<file path="config.mk">
export PLATFORM = ihp-sg13g2
export DESIGN_NAME = dem_phut_gio
export DESIGN_NICKNAME = d
export VERILOG_FILES = /design/src/rtl/dem_phut_gio.sv
export SDC_FILE = /design/constraint.sdc
export NUM_CORES = 1
export LEC_CHECK = 0
export BUFFER_PORTS_ARGS = -buffer_cell sg13g2_buf_4
export CELL_PAD_IN_SITES_DETAIL_PLACEMENT = 1
export CELL_PAD_IN_SITES_GLOBAL_PLACEMENT = 1
export CORE_MARGIN = 24
export CORE_UTILIZATION = 43
export DETAILED_ROUTE_END_ITERATION = 8
export PLACE_DENSITY_LB_ADDON = 0.1
export SKIP_LAST_GASP = 1
export SLEW_MARGIN = 0
export SYNTH_ARGS = -nofsm -noshare
export SYNTH_HDL_FRONTEND = slang
export SYNTH_SLANG_ARGS = --single-unit
</file>
<file path="constraint.sdc">
create_clock -name clk_1Hz -period 3.22 [get_ports clk_1Hz]
set_input_delay 0.322 -clock clk_1Hz [delete_from_list [all_inputs] [get_ports clk_1Hz]]
set_output_delay 0.322 -clock clk_1Hz [all_outputs]
set_load 0.1 [all_outputs]
</file>
<file path="src/rtl/dem_phut_gio.sv">
// dem_phut_gio: packed-BCD minute/hour counter with minute/hour edit modes and a day-rollover pulse.
// Build option: define HOUR12_EN for 12-hour counting with a PM flag (default is 24-hour).
`default_nettype none

module dem_phut_gio (
   input  logic       clk_1Hz,
   input  logic       rst_n,
   input  logic       btn_up,
   input  logic       btn_down,
   input  logic [2:0] mode,
   input  logic [7:0] giay,
   output logic [7:0] phut,
   output logic [7:0] gio,
   output logic       pm,
   output logic       carry_ngay
);

   localparam logic [2:0] c_MODE_SEC  = 3'b111;
   localparam logic [2:0] c_MODE_MIN  = 3'b101;
   localparam logic [2:0] c_MODE_HOUR = 3'b011;
`ifdef HOUR12_EN
   localparam logic [7:0] c_GIO_RST   = 8'h12;
`else
   localparam logic [7:0] c_GIO_RST   = 8'h00;
`endif

   logic [7:0] r_phut, r_gio;
   logic       r_carry;
   logic [7:0] w_phut_nxt, w_gio_nxt;
   logic       w_carry_nxt;

   function automatic logic [7:0] bcd_inc(input logic [7:0] v);
      return (v[3:0] == 4'd9) ? {v[7:4] + 4'd1, 4'd0} : {v[7:4], v[3:0] + 4'd1};
   endfunction

   function automatic logic [7:0] bcd_dec(input logic [7:0] v);
      return (v[3:0] == 4'd0) ? {v[7:4] - 4'd1, 4'd9} : {v[7:4], v[3:0] - 4'd1};
   endfunction

   // Hour step with range wrap; shared by run carry and hour edit.
   function automatic logic [7:0] gio_up(input logic [7:0] v);
`ifdef HOUR12_EN
      return (v == 8'h12) ? 8'h01 : bcd_inc(v);
`else
      return (v == 8'h23) ? 8'h00 : bcd_inc(v);
`endif
   endfunction

   function automatic logic [7:0] gio_dn(input logic [7:0] v);
`ifdef HOUR12_EN
      return (v == 8'h01) ? 8'h12 : bcd_dec(v);
`else
      return (v == 8'h00) ? 8'h23 : bcd_dec(v);
`endif
   endfunction

`ifdef HOUR12_EN
   logic r_pm;
   logic w_pm_nxt;
`endif

   always_comb begin
      w_phut_nxt  = r_phut;
      w_gio_nxt   = r_gio;
      w_carry_nxt = 1'b0;
`ifdef HOUR12_EN
      w_pm_nxt    = r_pm;
`endif
      case (mode)
         c_MODE_SEC: begin
            // seconds frozen upstream: hold everything
         end
         c_MODE_MIN: begin
            if (!btn_up)
               w_phut_nxt = (r_phut == 8'h59) ? 8'h00 : bcd_inc(r_phut);
            else if (!btn_down)
               w_phut_nxt = (r_phut == 8'h00) ? 8'h59 : bcd_dec(r_phut);
         end
         c_MODE_HOUR: begin
            if (!btn_up)
               w_gio_nxt = gio_up(r_gio);
            else if (!btn_down)
               w_gio_nxt = gio_dn(r_gio);
         end
         default: begin
            if (giay == 8'h59) begin
               if (r_phut == 8'h59) begin
                  w_phut_nxt = 8'h00;
                  w_gio_nxt  = gio_up(r_gio);
`ifdef HOUR12_EN
                  if (r_gio == 8'h11) begin
                     w_pm_nxt    = ~r_pm;
                     w_carry_nxt = r_pm;
                  end
`else
                  w_carry_nxt = (r_gio == 8'h23);
`endif
               end else begin
                  w_phut_nxt = bcd_inc(r_phut);
               end
            end
         end
      endcase
   end

   always_ff @(posedge clk_1Hz) begin
      if (!rst_n) begin
         r_phut  <= 8'h00;
         r_gio   <= c_GIO_RST;
         r_carry <= 1'b0;
      end else begin
         r_phut  <= w_phut_nxt;
         r_gio   <= w_gio_nxt;
         r_carry <= w_carry_nxt;
      end
   end

`ifdef HOUR12_EN
   always_ff @(posedge clk_1Hz) begin
      if (!rst_n)
         r_pm <= 1'b0;
      else
         r_pm <= w_pm_nxt;
   end
   assign pm = r_pm;
`else
   assign pm = 1'b0;
`endif

   assign phut       = r_phut;
   assign gio        = r_gio;
   assign carry_ngay = r_carry;

endmodule

`default_nettype wire

</file>
After elaboration in Yosys (flattened, before gate mapping)
Index checks and enable logic that the tools add are counted.

cells by class
  add/sub/neg operators = 8
  eq/ne operators = 12
  muxes and demuxes = 17
  bitwise logic cells = 5
  reduce and logical (&&, ||, !) cells = 14

operators with widths
  operator                                          number
  two-way mux 8 bit                                 15
  case mux 8 bit (2 select lines)                   2
  adder 4 x 1 -> 4 bit, second input constant       4
  == test 8 x 7 -> 1 bit, second input constant     2
  zero test 8 bit                                   2
  subtractor 4 x 1 -> 4 bit, second input constant  4
  == test 4 bit, second input constant              2
  == test 8 x 6 -> 1 bit, second input constant     1
  zero test 4 bit                                   2
  inequality test 4 bit, second input constant      2
  AND reduction 4 bit                               2
  == test 3 bit, second input constant              2
  inequality test 3 bit, second input constant      2
  nonzero test 2 bit                                3
  OR reduction 6 bit                                1
  NOT 1 bit                                         5
  AND reduction 5 bit                               1
  OR reduction 2 bit                                2
  == test 3 x 2 -> 1 bit, second input constant     1
  AND reduction 3 bit                               1

word-level totals
  flip-flop bits (word level) = 17
  input port bits = 15
  output and inout port bits = 18
  logic and storage cells = 61

Longest topological paths before layout
Gate-level depths: netlist (run 1).

  word-level depth = 6
  depth in mapped cells = 9
  mapped depth without buffers = 6

Worst setup path after synthesis (run 1)
Ideal clock, no wire load.

  kind = register -> register
  start = reg r_phut[3], in the netlist phut[3]
  end = reg r_gio[4], in the netlist gio[4]
  setup time = 0.138 ns
  arrival time = 1.506 ns
  data required time = 3.082 ns
  path slack = 1.576 ns
  stages on the path, launching flop included = 10
  path buffers = 3
  clock period less this slack = 1.644 ns
  cell sequence = dfrbpq_1 -> buf_8 -> nand3_1 -> or4_1 -> o21ai_1 -> buf_4 -> and2_2 -> buf_8 -> o21ai_1 -> a221oi_1

on the way
  cells in the longest elaborated chain, start to end = 3

ends and longest elaborated chain
  what                                  line  source
  start, declared                       27    logic [7:0] r_phut, r_gio;
  start signal, assigned                112   r_phut <= w_phut_nxt;
  == test 8 x 7 -> 1 bit                87    if (r_phut == 8'h59) begin
  nonzero test 2 bit (no source line)   n/a
  AND reduction 5 bit (no source line)  n/a
  end signal, assigned                  109   r_gio <= c_GIO_RST;
  end signal, assigned                  113   r_gio <= w_gio_nxt;
  end, declared                         27

Every way passes these cells.
A chain may end at the register's enable or synchronous reset.

Worst setup path in the final report (run 1)
  start = reg r_phut[0], in the netlist phut[0]
  end = reg r_gio[4], in the netlist gio[4]

Same word-level chain as after synthesis.

==> impl_results.md, run 1 <==
* Final Cycle Share at roughly half
* Netlist Area Pre-Place at 0.00260 mm²
* Final min period at roughly 1.6 ns
* Sequential share of power at approximately three fifths
* Final Wtd Congestion at 0.497
* Kind of critical path: register to register
* Design Area, Final at 0.00321 mm²
* Net switching power figure at about 110 µW
* RSZ-0062 raised after global routing: no
* Crit path launch type: register
* Clock transition at path regs at 0.05 ns
* Clk sinks at 17
* Nets at 271
* Worst-path fanout max at 8
* Worst hold path class: input port to register
* Pint at 375 µW
* Metal2 WL at 3610 µm
* First-pass GRT wire length at 11100 µm
* Area after DPL at 0.00312 mm²
* Initial Utilization at a little under half
* Initial antenna violation count at 0
* Synthesis-stage register bit count at 17
* Number of synthesis warnings at 1
* Max-Cap Viols at 0
* Pin count of the biggest net entering global routing at 9
* Postcts setup bufs at 0
* Clock network power share at 24.6%
* Switching part of the total power at between 20 and 25%
* # fillers at 423
* Crit path cell chain: nand3_1 -> or4_1 -> o21ai_1 -> buf_1 -> and2_2 -> o21ai_1 -> a221oi_1
* Max Root-Sink Buffers at 2
* Slew margin rel. at 82.5%
* Total power at just under 500 µW
* Post-synth top flop: dfrbpq_1
* Post-Syn Instances at 199
* Diodes inserted at 0
* Arr. time, crit path at 1.64 ns
* IO Port Bufs at 31
* Die Area at 0.0158 mm²
* Core area at 0.00558 mm²
* Fin. max-slew vios at 0
* Highest clock rate at 628 MHz
* CTS HTree Levels at 2
* Status: finished, final reports clean
* Residual DRC at 0
* Hold path depth at 3
* Layout cell share with drive strength beyond 1 at between 10% and 20%
* Worst VDD drop at between 1.5 and 2 mV
* Top layer reached by signal wires: Metal4
* Post-detailed-route count of antenna-violating nets at 0
* Levels on crit path at 7
* Overall global routing resource usage at 6.12%
* Clk Tree Root Cell: buf_4
* Row count at 19
* Clock skew at about 0.012 ns
* Final HPWL from detailed placement at 5420 µm
* Avg Vias per Cell at 6.45
* WL/cell at 26.4 µm
* Detailed Routing Iterations Pass 1 at 4
* Area grow syn2layout at 23.6%
* Tapcells at 0
* Final setup viols at 0
* Max incr delay on CP at 0.29 ns
* Library cells used by synthesis at 35
* CTS buffer count at 5
* Sequential share of the synthesized area at 32.0%
* CP most frequent cell: o21ai_1
* Die X at 126 µm
* Post-cts resize count at 0
* Die Span Y at approximately 130 µm
* Leakage at 0.133 µW
* Worst-Skew Late Latency at around 0.20 ns
* Routed Metal4 length at 169 µm
* Final-report hold violation count at 0
* WL Metal3 at 3020 µm
* # IOs at 33
* CTS tree: done
* DR vias at 1657
* Final TNS setup at 0 ns
* Slew @ Worst Pin at roughly 0.44 ns
* Routed WL at 6790 µm
* Top Family by Delay on Critical Path: simple AND/OR/NAND/NOR gates
* Max-fanout violation count at 0
* Vias in the first global route at 1736
* Critical Path RT at 3.27 ns
* Grt ovf at 0
* DRT iter0 DRCs at 105
* PwrDens at 151 mW/mm²
* CP max-delay cell: dfrbpq_1
* Combinational Power Share at 14.9%
* Critical path buffers and inverters at 1
* Crit path capture type: register
* Hold_buf cts at 0
* R2r worst-path depth at 7
* Syn avg cell area at 13.1 µm²
cell families after synthesis:
kind of cell / after synthesis / synth area share (%)
XOR/XNOR: 5 / 2.79
other: 2 / 0.558
buffers and inverters: 20 / 7.40
flip-flops: 17 / 32.0
AO/OA/AOI/OAI: 52 / 19.6
AND/OR/NAND/NOR: 103 / 37.6
power by group through the flow:
stage	logic [µW]	registers, µW	clock network [µW]
finish	72.6	294	119
CTS	71.8	294	122
global placement	69.2	297	0
detailed placement	71.4	298	0
floorplan	35.8	309	0
global route	79.1	294	133
cells in the final DEF, fill, tap and decap left out, drive strengths merged:
cell type	count
inv	13
buf	49
nand2	12
a221oi	2
tiehi	17
tielo	1
or3	2
nand3	10
o21ai	19
a21o	4
or2	5
nor2	18
nand3b	2
nor4	10
xor2	1
dfrbpq	17
nor3	11
or4	4
nand4	9
and2	7
and4	1
nand2b	3
and3	2
a22oi	7
a21oi	20
nor2b	7
xnor2	4
through the flow:
stage	setup WS [ns]	utilization, %	instances	hold slack, ns
6_report	1.63	57.5	257	0.316
5_1_grt	1.52	57.5	257	0.323
4_1_cts	1.66	57.5	257	0.309
3_5_place_dp	1.48	55.9	249	0.388
3_3_place_gp	1.52	55.9	249	0.367
2_1_floorplan	1.58	-	215	0.409
state kept, by name (all words and copies together) (netlist names):
signal	count
gio	8
phut	8
carry_ngay	1
worst register-to-register path, stage by stage (launching register included):
cell	delay (ns)
dfrbpq_1	0.29
nand3_1	0.17
or4_1	0.21
o21ai_1	0.17
buf_1	0.21
and2_2	0.19
o21ai_1	0.07
a221oi_1	0.14
synthesized netlist by cell type, types with 2 or more instances:
cell type,instances,share of area (%)
a21oi_1,20,7.0
o21ai_1,19,6.6
dfrbpq_1,17,32
nor2_1,17,4.7
nand2_1,11,3.1
nor3_1,11,3.8
nand3_1,10,3.5
nor4_1,10,4.2
inv_1,9,1.9
nand4_1,9,3.8
a22oi_1,7,2.9
nor2b_1,7,2.4
and2_1,6,2.1
buf_1,5,1.4
a21o_1,4,2.0
xnor2_1,4,2.2
buf_8,3,2.7
nand2b_1,3,1.0
or2_1,3,1.0
or4_1,3,1.7
a221oi_1,2,1.1
and3_1,2,0.98
buf_4,2,1.1
nand3b_1,2,0.98
or2_2,2,0.84
or3_1,2,0.98
layout make-up:
cell class / count / area, µm² / area share (%)
clock buffer: 5 / 72.6 / 2.26
multi-input combinational: 160 / 1560 / 48.6
timing repair buffer: 44 / 544 / 16.9
clock inverter: 3 / 16.3 / 0.508
inverter: 10 / 56.2 / 1.75
sequential: 17 / 833 / 25.9
tie: 18 / 131 / 4.07
routing by layer:
| metal | GRT usage, % | vias to the layer above |
|---|---|---|
| Metal4 | 0 | 0 |
| Metal3 | 9.40 | 40 |
| Metal1 | - | 828 |
| Metal5 | 0 | - |
| Metal2 | 15.8 | 789 |
final timing paths:
kind	start	end	slack (ns)
worst max-delay path	phut[0]	gio[4]	1.63
worst min-delay path	rst_n	phut[5]	0.32
worst min register to register	gio[7]	gio[7]	0.40
worst max register to register	phut[0]	gio[4]	1.63
Note: power is estimated with default switching activity, not from simulation.
==> inputs of run 2 (changes only) <==
Settings changed: CORE_ASPECT_RATIO set to 0.6, CORE_UTILIZATION 43 to 38.
Clock period 3.22 ns to 1.45 ns, I/O delays scaled along.
==> run 2 against run 1 <==
  * Largest cell class unchanged
  * Register-to-register slack worse by 1.5 ns
  * Power grew 120%
  * Sequential power up 120%
  * Sequential share of layout area fell by 0.26 points
  * Via count is 0.30% lower
  * Non-clock buffer count rose by 8
  * Count of clock-buffer cells in the layout unchanged
  * Clock skew is 0.0087 ns lower
  * Worst setup slack got worse by 1.5 ns
  * Critical endpoint is now gio[7]
==> impl_results.md, run 2 (synthesis gave the netlist of run 1 again) <==
* Crit path cell chain: nand3_1 -> or4_1 -> o21ai_1 -> buf_2 -> nand2_1 -> o21ai_1 -> a21oi_1
* R2R setup slack at approximately 0.11 ns
* Initial Utilization at 40.3%
* Post-detailed-route count of antenna-violating nets at 0
* First-pass GRT wire length at 11500 µm
* Diodes inserted at 0
* Crit path launch type: register
* Grt ovf at 0
* Detailed Routing Iterations Pass 1 at 4
* CTS HTree Levels at 2
* Worst setup margin at 0.109 ns
* Core area at ~0.0064 mm²
* Commonest non-fill, non-tap cell in the layout: buf_4
* Area after DPL at 0.00320 mm²
* Worst-path fanout max at 8
* DRT iter0 DRCs at roughly 110
* Max Root-Sink Buffers at 2
* Critical Path End: gio[7]
* Post-Place Worst Slack at about 0.016 ns
* Design Area, Final at between 0.003 and 0.004 mm²
* Nets at 279
* Residual DRC at 0
* Highest clock rate at 746 MHz
* Max incr delay on CP at ~0.24 ns
* R2r worst-path depth at 7
* Final HPWL from detailed placement at 5980 µm
* Area grow syn2layout at 27.0%
* CTS tree: done
* Worst reg2reg path endpoint: gio[7]
* CTS buffer count at 5
* Leakage at ~0.18 µW
* Layout cell share with drive strength beyond 1 at between 20% and 30%
* Critical path buffers and inverters at 1
* Most frequent cells in the layout: buf_4, a21oi_1, buf_1
* Post-cts resize count at 0
* Crit path from: phut[4]
* Postcts setup bufs at 0
* Max-fanout violation count at 0
* Worst-Skew Late Latency at between 0.15 and 0.2 ns
* Clock skew at 0.00294 ns
* Initial antenna violation count at 0
* Overall global routing resource usage at 5.88%
* Max-Cap Viols at 0
* Arr. time, crit path at about 1.4 ns
* Kind of critical path: register to register
* Routed WL at ~7300 µm
* Vias in the first global route at between 1500 and 2000
* Worst hold path class: input port to register
* PwrDens at 327 mW/mm²
* Hold_buf cts at 0
* CP max-delay cell: dfrbpq_2
* WL/cell at 27.5 µm
* Final setup viols at 0
* Slew @ Worst Pin at 0.506 ns
* Worst VDD drop at between 5 and 6 mV
* Hold Slack at between 0.1 and 0.15 ns
* Levels on crit path at 7
* Final Wtd Congestion at slightly below 0.5
* # IOs at 33
* Final-report hold violation count at 0
* Fin. max-slew vios at 0
* IO Port Bufs at 31
* Die Area at approximately 0.017 mm²
* Tapcells at 0
* DR vias at 1652
* Crit path capture type: register
* CP most frequent cell: o21ai_1
* Final min period at 1.34 ns
* Status: finished, final reports clean
* Die X at 155 µm
* Avg Vias per Cell at 6.23
* Top Family by Delay on Critical Path: simple AND/OR/NAND/NOR gates
* Clk sinks at 17
* Slew margin rel. at between 70% and 80%
* Fin util at 51.2%
* Clk Tree Root Cell: buf_4
* Row count at 16
* Origin of the critical flop-to-flop path: phut[4]
* Clock transition at path regs at 0.04 ns
* Final Cycle Share at 92.5%
* Critical Path RT at 1.51 ns
* Pin count of the biggest net entering global routing at 9
* Total power at 1080 µW
* Die Span Y at 112 µm
-- run 2: power by group --
part / internal (µW) / total (µW) / switching, µW
Sequential: 646 / 655 / 9.05
Combinational: 59.2 / 168 / 109
Clock: 133 / 257 / 124
Total: 838 / 1080 / 241
-- run 2: worst min path at each step --
stage,from,end,cells after the start
2_1_floorplan,rst_n,phut[5],2
3_3_place_gp,rst_n,gio[5],3
3_5_place_dp,rst_n,gio[5],3
4_1_cts,rst_n,phut[5],3
5_1_grt,rst_n,phut[5],3
6_report,rst_n,gio[5],3
-- run 2: stage by stage --
stage                     instances  setup TNS, ns
after floorplan                 215       -0.00501
after global placement          257              0
after detailed placement        257              0
after CTS                       265              0
after global routing            265       -0.00629
final                           265              0
-- run 2: routing by layer --
| metal | global-route usage (%) | wire [µm] | share of wire [%] | vias to the layer above |
|---|---|---|---|---|
| Metal5 | 0 | 0 | 0 | - |
| Metal4 | 0.107 | 163 | 2.2 | 0 |
| Metal3 | 9.05 | 3140 | 43 | 40 |
| Metal2 | 15.1 | 3970 | 55 | 766 |
| Metal1 | - | - | - | 846 |
-- run 2: worst register-to-register path, stage by stage, from the launching register on --
cell,delay (ns)
dfrbpq_2,0.24
nand3_1,0.19
or4_1,0.23
o21ai_1,0.13
buf_2,0.16
nand2_1,0.08
o21ai_1,0.11
a21oi_1,0.09
-- run 2: final cells by class --
class,instances,area (µm²)
timing repair buffer,52,604
sequential,17,847
tie,18,131
clock inverter,3,16.3
multi-input combinational,160,1570
inverter,10,56.2
fill,495,3140
clock buffer,5,72.6
==> inputs of run 3 (changes only) <==
Settings changed: CELL_PAD_IN_SITES_DETAIL_PLACEMENT 1 to 0.
==> run 3 against run 2 <==
  * Critical path depth shrank 2
  * Worst setup slack gained 0.0051 ns
  * Count of clock-buffer cells in the layout unchanged
  * Largest cell class unchanged
  * Sequential cell count did not move
  * Global-route usage down 0.78 points
  * Worst hold slack got worse by 0.0066 ns
  * Register-to-register slack barely moved
  * Utilization down 0.25 points
  * Sequential share of layout area is 0.13 points higher
  * Via count decreased by 3.2%
  * Cell area shrank 0.49%
==> impl_results.md, run 3 (synthesis gave the netlist of run 1 again) <==
* Final Cycle Share at 92.1%
* Initial Utilization at between 40% and 50%
* CTS HTree Levels at 2
* Hold path depth at 3
* Pin count of the biggest net entering global routing at 9
* PwrDens at between 300 and 400 mW/mm²
* Levels on crit path at 5
* Slew margin rel. at 80.4%
* Core area at 0.00644 mm²
* Origin of the critical flop-to-flop path: gio[0]
* DRT iter0 DRCs at 141
* Final-report hold violation count at 0
* Routed WL at 6340 µm
* Crit path capture type: register
* RSZ-0062 raised after global routing: no
* Initial antenna violation count at 0
* Worst-path fanout max at 8
* R2R setup slack at 0.11 ns
* First-pass GRT wire length at 10100 µm
* Arr. time, crit path at 1.37 ns
* Avg Vias per Cell at 6.03
* Commonest non-fill, non-tap cell in the layout: buf_4
* Max Root-Sink Buffers at 2
* Critical path buffers and inverters at 0
* Crit path cell chain: or4_2 -> nor3_1 -> nor2b_1 -> o21ai_1 -> a221oi_1
* Layout cell share with drive strength beyond 1 at 19.2%
* Crit path launch type: register
* Post-cts resize count at 0
* Clk Tree Root Cell: buf_4
* Vias in the first global route at 1617
* Die Area at 0.0173 mm²
* Detailed Routing Iterations Pass 1 at 4
* Post-detailed-route count of antenna-violating nets at 0
* Leakage at 0.207 µW
* Final HPWL from detailed placement at 5190 µm
* Die X at 155 µm
* Overall global routing resource usage at 5.10%
* IO Port Bufs at 31
* Worst reg2reg path endpoint: gio[3]
* Kind of critical path: register to register
* Worst VDD drop at approximately 4.7 mV
* Slew @ Worst Pin at approximately 0.49 ns
* Crit path from: gio[0]
* Final setup viols at 0
* Critical Path End: gio[3]
* Postcts setup bufs at 0
* Critical Path RT at 1.49 ns
* Max incr delay on CP at 0.28 ns
* Area grow syn2layout at 26.4%
* Nets at 279
* Clock transition at path regs at 0.04 ns
* Final Wtd Congestion at between 0.4 and 0.5
* Clock skew at 0.00356 ns
* Max-Cap Viols at 0
* WL/cell at 23.9 µm
* Tapcells at 0
* # IOs at 33
* R2r worst-path depth at 5
* Clk sinks at 17
* CP max-delay cell: or4_2
* Most frequent cells in the layout: buf_4, buf_1, a21oi_1
* Dpl cells at 257
* Worst hold path class: input port to register
* Row count at 16
* Highest clock rate at around 750 MHz
* Fin. max-slew vios at 0
* Hold_buf cts at 0
* Residual DRC at 0
* Final min period at about 1.3 ns
* Grt ovf at 0
* Worst-Skew Late Latency at 0.19 ns
* Fin cells at 265
* Die Span Y at around 110 µm
* CTS buffer count at 5
* Status: finished, final reports clean
* Top Family by Delay on Critical Path: simple AND/OR/NAND/NOR gates
* Fin util at 51.0%
* DR vias at 1599
* Max-fanout violation count at 0
* Diodes inserted at 0
* CTS tree: done
==> run 3: cell count changes in the layout (fill, tap and decap cells not counted) <==
cell / delta
nor2b_1: +1
nor4_1: +1
nor2b_2: -1
buf_1: +1
nor4_2: -1
buf_2: -1
==> run 3: final cells by class <==
class | instances | area (µm²)
flip-flops and latches | 17 | 847
clock buffers | 5 | 72.6
tie cells | 18 | 131
fillers | 413 | 3160
clock inverters | 3 | 16.3
inverters | 10 | 56.2
multi-input cells | 160 | 1560
repair buffers | 52 | 602
==> run 3: power breakdown <==
| part | total [µW] | switching (µW) | internal (µW) |
|---|---|---|---|
| Sequential | 655 | 8.34 | 646 |
| Clock | 254 | 120 | 133 |
| Combinational | 161 | 102 | 58.8 |
| Total | 1070 | 231 | 838 |
==> run 3: metrics by stage <==
step                      hold WS [ns]  power, µW  cell area, µm²  setup WS [ns]  setup TNS [ns]
after global placement           0.324        820            3200          0.110               0
after floorplan                  0.232        768            2730       -0.00501        -0.00501
final                            0.133       1070            3290          0.114               0
after CTS                        0.126       1080            3290          0.125               0
after global routing             0.131       1110            3290         0.0246               0
after detailed placement         0.327        822            3200         0.0730               0
==> run 3: worst min path at each step <==
stage / endpoint / start
floorplan: phut[5] / rst_n
global placement: gio[5] / rst_n
detailed placement: gio[5] / rst_n
CTS: gio[5] / rst_n
global route: gio[5] / rst_n
finish: gio[5] / rst_n
==> run 3: worst reg2reg max path: cells and delay by family, from the launching register on <==
kind             cells  stage delay (ns)
AO/OA/AOI/OAI        2             0.26
AND/OR/NAND/NOR      3             0.69
flip-flops           1             0.24
==> run 3: routing by layer <==
layer	vias up	global-route usage, %	wire [µm]	part of all wire [%]
Metal1	843	-	-	-
Metal4	0	0	146	2.3
Metal5	-	0	0	0
Metal3	37	8.30	2880	46
Metal2	719	12.6	3310	52
